`src/rtl/pin_in_filter_pkg.sv`:
```
// Shared constants and types for the pad input conditioning block.
// Holds the default pin count and counter width used by the filter.
package pin_in_filter_pkg;

   localparam int PINS_DEF  = 32;
   localparam int CNT_W_DEF = 4;

   typedef enum logic {
      ST_STABLE  = 1'b0,
      ST_PENDING = 1'b1
   } pin_state_e;

endpackage

```
`src/rtl/pin_in_filter_bit.sv`:
```
// One pad: two-flop synchronizer, stability counter, filtered level,
// edge pulses and a sticky edge-event flag.
module pin_in_filter_bit
   import pin_in_filter_pkg::*;
#(
   parameter int CNT_W = CNT_W_DEF
) (
   input  logic             clk,
   input  logic             res,
   input  logic             pin_in,
   input  logic [CNT_W-1:0] thr,
   input  logic             evt_en,
   input  logic             evt_clr,
   output logic             pin_filt,
   output logic             rise,
   output logic             fall,
   output logic             evt
);

   logic             s1;
   logic             s2;
   logic             filt;
   logic [CNT_W-1:0] cnt;
   logic [CNT_W-1:0] lim_m1;
   logic [CNT_W-1:0] cnt_nxt;
   logic             tog;
   logic             evt_nxt;
   pin_state_e       state;

   // A threshold of zero behaves exactly like a threshold of one.
   assign lim_m1 = (thr == '0) ? '0 : thr - 1'b1;
   assign state  = (s2 != filt) ? ST_PENDING : ST_STABLE;

   always_comb begin
      tog     = 1'b0;
      cnt_nxt = '0;
      unique case (state)
         ST_STABLE: cnt_nxt = '0;
         ST_PENDING: begin
            if (cnt >= lim_m1) begin
               tog = 1'b1;
            end else begin
               cnt_nxt = cnt + 1'b1;
            end
         end
         default: cnt_nxt = '0;
      endcase
   end

   // A fresh edge outranks a clear arriving on the same cycle.
   always_comb begin
      evt_nxt = evt;
      if ((rise | fall) & evt_en) begin
         evt_nxt = 1'b1;
      end else if (evt_clr) begin
         evt_nxt = 1'b0;
      end
   end

   always_ff @(posedge clk) begin
      if (res) begin
         s1   <= 1'b0;
         s2   <= 1'b0;
         filt <= 1'b0;
         cnt  <= '0;
         rise <= 1'b0;
         fall <= 1'b0;
         evt  <= 1'b0;
      end else begin
         s1   <= pin_in;
         s2   <= s1;
         filt <= filt ^ tog;
         cnt  <= cnt_nxt;
         rise <= tog & ~filt;
         fall <= tog & filt;
         evt  <= evt_nxt;
      end
   end

   assign pin_filt = filt;

endmodule

```
`src/rtl/pin_in_filter.sv`:
```
// Pad input conditioning: PINS independent synchronize-and-debounce
// lanes sharing one stability threshold.
module pin_in_filter
   import pin_in_filter_pkg::*;
#(
   parameter int PINS  = PINS_DEF,
   parameter int CNT_W = CNT_W_DEF
) (
   input  logic             clk,
   input  logic             res,
   input  logic [PINS-1:0]  pin_in,
   input  logic [CNT_W-1:0] thr,
   input  logic [PINS-1:0]  evt_en,
   input  logic [PINS-1:0]  evt_clr,
   output logic [PINS-1:0]  pin_filt,
   output logic [PINS-1:0]  rise,
   output logic [PINS-1:0]  fall,
   output logic [PINS-1:0]  evt
);

   for (genvar i = 0; i < PINS; i++) begin : g_pin
      pin_in_filter_bit #(
         .CNT_W (CNT_W)
      ) u_bit (
         .clk      (clk),
         .res      (res),
         .pin_in   (pin_in[i]),
         .thr      (thr),
         .evt_en   (evt_en[i]),
         .evt_clr  (evt_clr[i]),
         .pin_filt (pin_filt[i]),
         .rise     (rise[i]),
         .fall     (fall[i]),
         .evt      (evt[i])
      );
   end

endmodule

```
`config.mk`:
```
export PLATFORM = asap7
export DESIGN_NAME = pin_in_filter
export DESIGN_NICKNAME = d
export VERILOG_FILES = /design/src/rtl/pin_in_filter_pkg.sv /design/src/rtl/pin_in_filter_bit.sv /design/src/rtl/pin_in_filter.sv
export SDC_FILE = /design/constraint.sdc
export NUM_CORES = 1
export LEC_CHECK = 0
export BUFFER_PORTS_ARGS = -buffer_cell BUFx4_ASAP7_75t_R
export CAP_MARGIN = 20
export CORE_MARGIN = 1.5
export CORE_UTILIZATION = 35
export CORNER = BC
export DETAILED_ROUTE_END_ITERATION = 16
export PLACE_DENSITY_LB_ADDON = 0.25
export SYNTH_ARGS = -nofsm -noshare
export SYNTH_HDL_FRONTEND = slang
export SYNTH_SLANG_ARGS = --single-unit
```
`constraint.sdc`:
```
# times in ps, capacitances in fF
create_clock -name clk -period 285 [get_ports clk]
set_input_delay 57 -clock clk [delete_from_list [all_inputs] [get_ports clk]]
set_output_delay 57 -clock clk [all_outputs]
set_load 2 [all_outputs]
```
Yosys cells after proc, flatten, opt, wreduce, memory -nomap -nowiden --
Index checks and enable logic that the tools add are counted.
Word-level totals: bits in latches 0, RAM bits 0, memories kept 0, memory bits (read-only) 0, flip-flop bits (word level) 320, input bits 102
Operators by class: reduce and logical (&&, ||, !) cells 33, shift-type cells 0, div/mod/pow operators 0, bitwise logic cells 224, multipliers 0, add/sub/neg operators 33, equality and inequality tests 32, order comparisons 32, multiplexer cells 225
Operators by type and width (count):
- $pmux W4 S2 | 32
- $mux W1 | 160
- $mux W4 | 33
- $add A4 B1 Y4 const B | 32
- $ge A4 B4 Y1 | 32
- $and A1 B1 Y1 | 96
- $not A1 Y1 | 64
- $reduce_bool A2 Y1 | 32
- $ne A1 B1 Y1 | 32
- $or A1 B1 Y1 | 32
- $xor A1 B1 Y1 | 32
- $logic_not A4 Y1 | 1
- $sub A4 B1 Y4 const B | 1

Logic depth before layout (Yosys ltp) --
Gate-level depths: netlist (run 1).
depth in word-level cells 6, mapped depth 9, gate-level depth less buffers 6

Hierarchy --
Synthesis (run 1) repeated with hierarchy kept, for this count alone.
Unflattened totals: cell total of the unflattened synthesis 1452, area total of the unflattened synthesis 209.165 um^2
By module, submodules not included:
- pin_in_filter_bit at g_pin[0].u_bit ... | times used 30, cells each 45, seq. area each 2.916 um^2, area an instance 6.517 um^2
- pin_in_filter_bit at g_pin[7].u_bit ... | times used 2, cells each 51, seq. area each 2.916 um^2, area an instance 6.823 um^2

Least setup slack after synthesis (run 1) --
OpenSTA, ideal clock, no wires.
kind in2reg, start input thr[0], end register g_pin[15].u_bit.cnt[2], arrival time 223.4 ps, buffers on the path 2, cell stages on the path 8, slack 46.4 ps, required time 269.8 ps, library setup time 15.2 ps, cell sequence BUFx6f OA21x2 AO21x2 BUFx3 XNOR2x2 OA31x2 AND3x2 AND3x2
On the way: word-level cells in the longest chain between the ends 5, elaborated cells between the ends (all ways) 6, those cells by class 1 x add/sub; 1 x order compare; 3 x mux; 1 x reduce/logical
Ends and longest elaborated chain:
- start: declaration | RTL line pin_in_filter.sv:12 | input logic [CNT_W-1:0] thr,
- $sub A4 B1 Y4 / $logic_not A4 Y1 (equally long branches) | RTL line pin_in_filter_bit.sv:31 | assign lim_m1 = (thr == '0) ? '0 : thr - 1'b1;
- $mux W4 (*) | RTL line pin_in_filter_bit.sv:31
- $ge A4 B4 Y1 (*) | RTL line pin_in_filter_bit.sv:40 | if (cnt >= lim_m1) begin
- $mux W4 (*) | RTL line pin_in_filter_bit.sv:40
- $pmux W4 S2 (*) | RTL line pin_in_filter_bit.sv:37 | unique case (state)
- end signal: assignment | RTL line pin_in_filter_bit.sv:73 | cnt <= cnt_nxt;
- end: declaration | RTL line pin_in_filter_bit.sv:23 | logic [CNT_W-1:0] cnt;
Every way passes the cells marked *; elsewhere a longest branch is shown, timed or not. A chain may end at the register's enable or synchronous reset.

Worst setup path after layout (run 1) --
start register g_pin[22].u_bit.filt, end output pin_filt[22]
RTL lines:
- start: declaration | RTL line pin_in_filter_bit.sv:22 | logic filt;
- start signal: assignment | RTL line pin_in_filter_bit.sv:72 | filt <= filt ^ tog;
- end: declaration | RTL line pin_in_filter.sv:15 | output logic [PINS-1:0] pin_filt,
No word-level cell between the ends.

==> run_results.csv, run 1 <==
group,metric,value,unit
status,status,"finished, final reports clean",
finish,final_util,39.54,%
timing,finalCriticalPeriod,210.7,ps
synthesis,synthArstFlopShare,0,%
place,placed_cell_area,239.2,um2
worst_setup_path,startpoint,"g_pin[22].u_bit.pin_filt",
global_route,grt_usage,6.050,%
synthesis,synth.distinct_cells,34,
clock_network,cts_hold_buffers,6,
clock_network,cts_buffer_depth,3,
worst_setup_path,start_kind,"flop",
worst_setup_path,crit_slowest_cell,"DFFHQNx1",
die,die_area,795.6,um2
routing,ant_nets,0,
finish,syn2layout_area_growth,11.14,%
die,io_pins,230,
worst_hold_path,hp-start,"pin_in[6]",
worst_setup_path,endpoint_kind,"output port",
routing,wl,4116,um
finish,seqCellArea,93.31,um2
global_route,grt_overflow_total,0,
finish,drive_gt1_share,46.16,%
worst_setup_path,critPathMaxFanout,4,
power,peakVddDrop,4738,uV
power,power_leakage,0.1578,uW
synthesis,synth-seq-cells,320,
place,hpwlAfterDp,2917,um
synthesis,synth-main-ff-cell,"DFFHQNx1",
worst_setup_path,crit-reg2reg-launch,"g_pin[24].u_bit.cnt[1]",
timing,finClkSkew,6.773,ps
synthesis,syn_inst,1625,
routing,vias,13260,
routing,first_iter_violations,312,
timing,whs,4.389,ps
synthesis,yosysWarnings,1,
clock_network,cts_tree,"built",
worst_setup_path,r2r_cells,6,
synthesis,synth.net_count,1727,
timing,max_freq,4.745,GHz
die,core_area,625.1,um2
finish,final_common_cell,"DFFHQNx1",
finish,multi_input_area,105.9,um2
routing,routed_via_density,6.805,
synthesis,avgSynthCellArea,0.1368,um2
timing,grt_setup_unrepaired,"false",
synthesis,ys_seq_area_share,41.96,%
die,rows,92,
finish,layout_common_cells,"DFFHQNx1, BUFx4, INVx1",
timing,max_slew.worst_pin.slew,175.3,ps
finish,design_area,247.1,um2
timing,setup_tns,0,ps
global_route,grt_max_degree,47,
power,power_density,14140,nW/um2
die,dieHeight,28.21,um
routing,routedWlPerCell,2.112,um
die,die_w,28.21,um
global_route,grt_first_pass_wirelength,6447,um
routing,drc,0,
place,portBuffers,229,
worst_hold_path,whs_path_depth,2,
synthesis,syn_area,222.4,um2
worst_hold_path,min_path_type,"input pin to flop",
timing,fin_ws,74.26,ps
die,start_util,35.58,%
synthesis,yosysTopAreaCellShare,41.96,%
timing,maxSlewViolCount,0,
finish,final_nets,1808,
place,place_congestion,0.5548,
clock_network,postCtsSetupBuffers,0,
place,detailedPlace.worstSlack,11.09,ps
clock_network,numCtsBuffers,19,
finish,diodes,0,
worst_setup_path,critPathKind,"flop to output port",
worst_setup_path,cp.arrival,154,ps
worst_setup_path,cpPeakStageDelay,50,ps
clock_network,clock-sinks,320,
worst_setup_path,cp.required,228,ps
run,cap_violations,0,
finish,fillers,2800,
timing,fin_crit_sh,73.95,%
timing,hold_viol,0,
clock_network,htreeDepth,1,
worst_setup_path,cp_cell_sequence,"INVx1 > BUFx4",
clock_network,clk_pin_slew,16,ps
routing,first_pass_iters,4,
clock_network,post_cts_resized,0,
clock_network,cts_root_buf,"BUFx8",
synthesis,yosys-top-cells-area,"DFFHQNx1, XOR2x2, BUFx2",
clock_network,worst_skew_pair.late_latency,68,ps
timing,setup_viol_count_final,0,
synthesis,synth_area_leader_cell,"DFFHQNx1",
global_route,grt_pass1_vias,12490,
timing,slew_headroom,45.22,%
[worst paths after layout]
check | to | slack, ps
worst max-delay path | pin_filt[22] | 74
worst min-delay path | g_pin[6].u_bit.s1 | 4
worst max register to register | g_pin[24].u_bit.cnt[2] | 94
worst min register to register | g_pin[20].u_bit.s2 | 24
[cells in the mapped netlist (25+ instances only)]
library cell,instances
DFFHQNx1,320
BUFx2,180
INVx1,162
AND2x2,146
OA21x2,101
NOR2x1,97
XOR2x2,94
AND3x1,74
AO22x1,63
OA211x2,49
OAI21x1,41
OR3x1,39
AND3x2,28
AO21x1,27
AO32x1,27
NAND2x1,25
[critical path: cells and delay by family (launching register included)]
family	cells	cell delay, ps
flops	1	50
buf+inv	2	35
[report_power, final]
part	switching (uW)	internal [uW]
Combinational	180	231
Clock	635	660
Sequential	45.2	1740
[registers in the layout (all words and copies together), names as in the netlist]
name	flops
g_pin.u_bit.evt	32
g_pin.u_bit.cnt	128
g_pin.u_bit.rise	32
g_pin.u_bit.pin_filt	32
g_pin.u_bit.s1	32
g_pin.u_bit.fall	32
g_pin.u_bit.s2	32
[metrics by stage]
stage          std cells  total power [uW]
5_1_grt             1949              3591
3_3_place_gp        1908              2252
3_5_place_dp        1908              2254
2_1_floorplan       1625              2169
4_1_cts             1947              3530
6_report            1949              3494
[routing by layer]
layer	wire (um)	vias up	track usage (%)
M1	-	5486	-
M2	1886	7154	15.40
M3	1734	492	10.82
M4	303	131	1.777
M5	192	0	1.726
M6	0	0	0
M7	0	-	0
[area by class of cell]
cell class,count,share of cell area (%)
Clock inverter,8,0.3422
Multi-Input combinational cell,940,42.85
Timing Repair Buffer,261,10.75
Sequential cell,320,37.76
Clock buffer,25,2.649
Tap cell,231,2.725
Inverter,164,2.920
[cell families after synthesis]
logic type,synth area share [%]
adders and majority gates,0.6491
DFF,41.96
AOI/OAI and AO/OA,21.02
xor gates and xnor gates,7.573
buffers and inverters,10.41
and+or+nand+nor,18.38
No activity file was read; power rests on OpenSTA's default activity.
==> inputs of run 2 (changes only) <==
==> constraint.sdc (replaced) <==
# times in ps, capacitances in fF
create_clock -name clk -period 175 [get_ports clk]
set_input_delay 35 -clock clk [delete_from_list [all_inputs] [get_ports clk]]
set_output_delay 35 -clock clk [all_outputs]
set_load 2 [all_outputs]
==> run 2 against run 1 <==
Compared with the run above:
- the run now ends with setup timing unresolved
- non-clock buffer count increased by 411
- cell count increased by 21%
- flip-flop and latch count unchanged
- sequential share of layout area decreased by 5.4 points
- via count increased by 14%
- largest power group unchanged
- critical path depth unchanged
- combinational power increased by 120%
==> run_results.csv, run 2 (same netlist as run 1, synthesis figures left out) <==
group,metric,value,unit
status,status,"complete, but fails checks",
status,violations,"setup timing",
finish,fillers,2897,
clock_network,worst_skew_pair.late_latency,71,ps
worst_setup_path,cp.arrival,144,ps
routing,ant_nets,0,
finish,syn2layout_area_growth,29.72,%
power,power_density,20950,nW/um2
global_route,grt_overflow_total,0,
timing,hold_viol,0,
die,start_util,35.58,%
global_route,grt_max_degree,33,
finish,largest-register,"g_pin.u_bit.cnt",
die,io_pins,230,
timing,grt_setup_unrepaired,"true",
worst_hold_path,whs_path_depth,3,
place,hpwlAfterDp,3250,um
power,peakVddDrop,8170,uV
timing,setup_tns,-8.797,ps
timing,finalCriticalPeriod,179.4,ps
worst_setup_path,crit-reg2reg-launch,"g_pin[23].u_bit.cnt[1]",
finish,layout_common_cells,"DFFHQNx1, BUFx3, BUFx2",
routing,drc,0,
timing,fin_crit_sh,102.5,%
timing,fin_ws,-4.380,ps
timing,slew_headroom,79.98,%
timing,finClkSkew,9.118,ps
timing,max_slew.worst_pin.slew,64.07,ps
clock_network,numCtsBuffers,19,
timing,max_freq,5.575,GHz
clock_network,htreeDepth,1,
routing,routed_via_density,6.418,
clock_network,cts_buffer_depth,3,
routing,vias,15150,
clock_network,cts_tree,"built",
timing,setup_viol_count_final,4,
routing,first_iter_violations,320,
die,core_area,625.1,um2
clock_network,clock-sinks,320,
power,power.total,6042,uW
worst_setup_path,start_kind,"flop",
worst_hold_path,min_path_type,"input pin to flop",
routing,wl,4584,um
timing,maxSlewViolCount,0,
worst_setup_path,cp.required,140,ps
finish,largest_register_ffs,128,
run,cap_violations,0,
place,detailedPlace.worstSlack,-58.83,ps
die,die_w,28.21,um
worst_hold_path,hp-start,"evt_en[9]",
clock_network,cts_root_buf,"BUFx8",
die,dieHeight,28.21,um
global_route,grt_usage,6.791,%
worst_setup_path,critPathKind,"flop to output port",
worst_setup_path,r2r_cells,6,
die,die_area,795.6,um2
finish,drive_gt1_share,57.93,%
finish,diodes,0,
worst_setup_path,endpoint_kind,"output port",
worst_setup_path,r2r_end,"g_pin[23].u_bit.cnt[3]",
worst_hold_path,whs_endpoint,"g_pin[9].u_bit.evt",
die,rows,92,
routing,first_pass_iters,4,
clock_network,clk_pin_slew,14,ps
timing,whs,2.743,ps
finish,final_common_cell,"DFFHQNx1",
finish,final_nets,2219,
routing,routedWlPerCell,1.942,um
power,power_leakage,0.2088,uW
worst_setup_path,r2r_setup_slack,-0.9,ps
global_route,grt_pass1_vias,14910,
global_route,grt_first_pass_wirelength,7268,um
place,portBuffers,229,
worst_setup_path,startpoint,"g_pin[28].u_bit.pin_filt",
worst_setup_path,critPathMaxFanout,4,
place,place_congestion,0.5344,
-- run 2: changes by cell type in the layout (fill, tap and decap cells not counted), moves of 29 or more --
cell    previous run  this run
AND2x2           146       117
AND2x4             0        29
BUFx2             11       177
BUFx3             15       238
BUFx4            229       119
BUFx4f             2       108
-- run 2: worst max-delay path, cell delays in order, from the launching register on --
cell and delay (ps):
DFFHQNx1 44, INVx1 14, BUFx4f 16
-- run 2: power breakdown --
part / total (uW) / switching, uW / leakage [uW] / internal, uW
clock network: 2250 / 1050 / 0.00780 / 1200
logic: 915 / 382 / 0.148 / 533
registers: 2880 / 43.5 / 0.0529 / 2840
total: 6040 / 1470 / 0.209 / 4570
-- run 2: metrics by stage --
step | std cells | utilization (%) | cell area (um2)
after floorplan | 1625 | - | 226.6
after global placement | 2059 | 41.13 | 257.1
after detailed placement | 2059 | 41.13 | 257.1
after CTS | 2326 | 45.46 | 284.1
after global routing | 2361 | 46.15 | 288.5
final | 2361 | 46.15 | 288.5
-- run 2: layer usage --
layer	GRT usage, %	wire [um]	part of all wire [%]
M7	0	0	0
M4	1.835	325	7.1
M5	2.015	212	4.6
M3	13.76	2150	47
M6	0	0	0
M2	15.43	1896	41
-- run 2: layout make-up --
cell class / count / area, um2 / area share [%]
Sequential cell: 320 / 93.44 / 32.39
Inverter: 164 / 7.334 / 2.542
Tap cell: 231 / 6.736 / 2.335
Clock inverter: 8 / 0.7873 / 0.2729
Multi-Input combinational cell: 940 / 110.0 / 38.13
Timing Repair Buffer: 672 / 62.94 / 21.82
Clock buffer: 26 / 7.217 / 2.502
-- run 2: how the worst max path moves through the flow --
stage	endpoint	slack [ps]	cells past startpoint
6_report	pin_filt[28]	-4	2
5_1_grt	pin_filt[28]	-12	2
4_1_cts	pin_filt[28]	-13	2
3_5_place_dp	g_pin[9].u_bit.cnt[2]	-59	8
3_3_place_gp	g_pin[5].u_bit.cnt[2]	-57	8
2_1_floorplan	g_pin[19].u_bit.cnt[2]	-31	8
-- run 2: what timing repair did --
item                                   in CTS  in global routing
resized for setup                          78                 58
setup buffers                              57                 35
pin swaps                                   7                 30
setup endpoints to repair                 102                143
endpoints found under the hold margin      71                  0
hold buffers                              176                  0
==> inputs of run 3 (changes only) <==
--- a/config.mk
+++ b/config.mk
@@ -12,6 +12,7 @@
 export CORNER = BC
 export DETAILED_ROUTE_END_ITERATION = 16
 export PLACE_DENSITY_LB_ADDON = 0.25
+export RECOVER_POWER = 50
 export SYNTH_ARGS = -nofsm -noshare
 export SYNTH_HDL_FRONTEND = slang
 export SYNTH_SLANG_ARGS = --single-unit
==> run 3 against run 2 <==
Compared with the run above:
- the flow still finishes with violations (setup timing)
- critical path type unchanged
- flip-flop and latch count unchanged
- global-route usage unchanged
- register-to-register slack about the same
- worst setup slack better by 0.57 ps
- sequential share of layout area up 0.066 points
==> run_results.csv, run 3 (same netlist as run 1, synthesis figures left out) <==
group,metric,value,unit
clock_network,cts_tree,"built",
worst_setup_path,critPathKind,"flop to output port",
routing,wl_m2,1888,um
finish,syn2layout_area_growth,29.46,%
die,die_w,28.21,um
clock_network,numCtsBuffers,19,
routing,routed-wl-m4,329,um
power,combPwrFrac,15.1,%
status,violations,"setup timing",
routing,first_pass_iters,4,
global_route,grt_pass1_vias,14910,
clock_network,cts_root_buf,"BUFx8",
timing,fin_crit_sh,102.2,%
place,placed_cell_area,257.1,um2
timing,grt_setup_unrepaired,"true",
clock_network,clk_pin_slew,14,ps
clock_network,htreeDepth,1,
die,start_util,35.58,%
timing,hold_viol,0,
place,place_congestion,0.5344,
routing,drc,0,
power,power_density,20960,nW/um2
worst_setup_path,endpoint_kind,"output port",
worst_hold_path,hp-start,"evt_en[9]",
finish,fillers,2911,
worst_hold_path,whs_endpoint,"g_pin[9].u_bit.evt",
worst_setup_path,r2r_setup_slack,-1,ps
timing,slew_headroom,67.86,%
timing,fin_ws,-3.813,ps
routing,ant_nets,0,
die,core_area,625.1,um2
worst_hold_path,whs_path_depth,3,
die,io_pins,230,
power,p_switching,1469,uW
global_route,grt_usage,6.791,%
timing,max_slew.worst_pin.slew,102.8,ps
finish,final_nets,2219,
global_route,grt_first_pass_wirelength,7268,um
finish,final_common_cell,"DFFHQNx1",
finish,drive_gt1_share,57.89,%
finish,seqCellArea,93.44,um2
routing,routed_via_density,6.388,
power,p_sw_share,24.35,%
worst_setup_path,start_kind,"flop",
routing,vias,15080,
timing,setup_viol_count_final,8,
timing,max_freq,5.592,GHz
routing,m3_wirelength,2148,um
die,rows,92,
worst_setup_path,cp.required,140,ps
global_route,grt_max_degree,33,
worst_setup_path,cp.arrival,144,ps
power,internal-power,4564,uW
place,hpwlAfterDp,3250,um
clock_network,cts_buffer_depth,3,
clock_network,worst_skew_pair.late_latency,71,ps
clock_network,clock-sinks,320,
power,clockPowerShare,37.2,%
routing,routedWlPerCell,1.939,um
timing,finClkSkew,8.557,ps
worst_hold_path,min_path_type,"input pin to flop",
worst_setup_path,r2r_end,"g_pin[23].u_bit.cnt[3]",
power,peakVddDrop,8172,uV
power,p_seq_share,47.7,%
routing,first_iter_violations,321,
worst_setup_path,crit-reg2reg-launch,"g_pin[23].u_bit.cnt[2]",
routing,wl,4579,um
power,power_leakage,0.2080,uW
status,status,"complete, but fails checks",
place,portBuffers,229,
finish,largest-register,"g_pin.u_bit.cnt",
finish,multi_input_area,110.0,um2
die,die_area,795.6,um2
die,dieHeight,28.21,um
finish,largest_register_ffs,128,
finish,diodes,0,
finish,design_area,287.9,um2
timing,maxSlewViolCount,0,
worst_setup_path,r2r_cells,6,
global_route,grt_overflow_total,0,
finish,layout_common_cells,"DFFHQNx1, BUFx3, BUFx2",
timing,finalCriticalPeriod,178.8,ps
worst_setup_path,critPathMaxFanout,4,
run,cap_violations,0,
timing,setup_tns,-10.36,ps
==> run 3: cell types whose count changed in the layout (fill, tap and decap cells not counted) <==
cell,previous run,this run
BUFx6f,32,27
INVx1,156,157
BUFx2,177,195
INVx3,4,3
BUFx3,238,225
==> run 3: final cells by class <==
type	count	area share, %
Clock buffer	26	2.507
Sequential cell	320	32.46
Tap cell	231	2.340
Multi-Input combinational cell	940	38.21
Timing Repair Buffer	672	21.67
Inverter	164	2.537
Clock inverter	8	0.2735
==> run 3: per-stage QoR <==
step / hold WS [ps] / power [uW] / std cells / util [%] / setup slack, ps
after floorplan: 29.88 / 3565 / 1625 / - / -31.20
after global placement: 30.68 / 3765 / 2059 / 41.13 / -57.23
after detailed placement: 30.56 / 3769 / 2059 / 41.13 / -58.83
after CTS: 0.1933 / 6072 / 2326 / 45.46 / -12.83
after global routing: 0.8103 / 6191 / 2361 / 46.06 / -12.43
final: 2.995 / 6034 / 2361 / 46.06 / -3.813
==> run 3: worst max-delay path by stage <==
stage                                  start                      to  slack [ps]  cells past startpoint
floorplan                             thr[0]  g_pin[19].u_bit.cnt[2]         -31                      8
global placement                      thr[1]   g_pin[5].u_bit.cnt[2]         -57                      8
detailed placement                    thr[1]   g_pin[9].u_bit.cnt[2]         -59                      8
CTS                 g_pin[28].u_bit.pin_filt            pin_filt[28]         -13                      2
global route        g_pin[28].u_bit.pin_filt            pin_filt[28]         -12                      2
finish              g_pin[28].u_bit.pin_filt            pin_filt[28]          -4                      2
==> run 3: repair_timing <==
item,in CTS,in global routing
hold endpoints to repair,71,0
pin swaps,7,30
resized for setup,78,58
hold buffers,176,0
setup buffers,57,35
setup endpoints to repair,102,143
==> run 3: critical path, cell delays in order (launching register included) <==
cell,delay (ps)
DFFHQNx1,44
INVx1,14
BUFx4f,16
==> run 3: layer usage <==
| layer | global-route usage [%] | up-vias | share of wire [%] |
|---|---|---|---|
| M7 | 0 | - | 0 |
| M5 | 2.015 | 2 | 4.6 |
| M3 | 13.76 | 537 | 47 |
| M2 | 15.43 | 8080 | 41 |
| M6 | 0 | 0 | 0 |
| M1 | - | 6309 | - |
| M4 | 1.835 | 154 | 7.2 |
==> run 3: power by group through the flow <==
stage          registers [uW]  logic (uW)  clock network (uW)
2_1_floorplan            3000         569                   0
3_3_place_gp             2980         782                   0
3_5_place_dp             2980         785                   0
4_1_cts                  2880         903                2280
5_1_grt                  2880         949                2360
6_report                 2880         909                2240
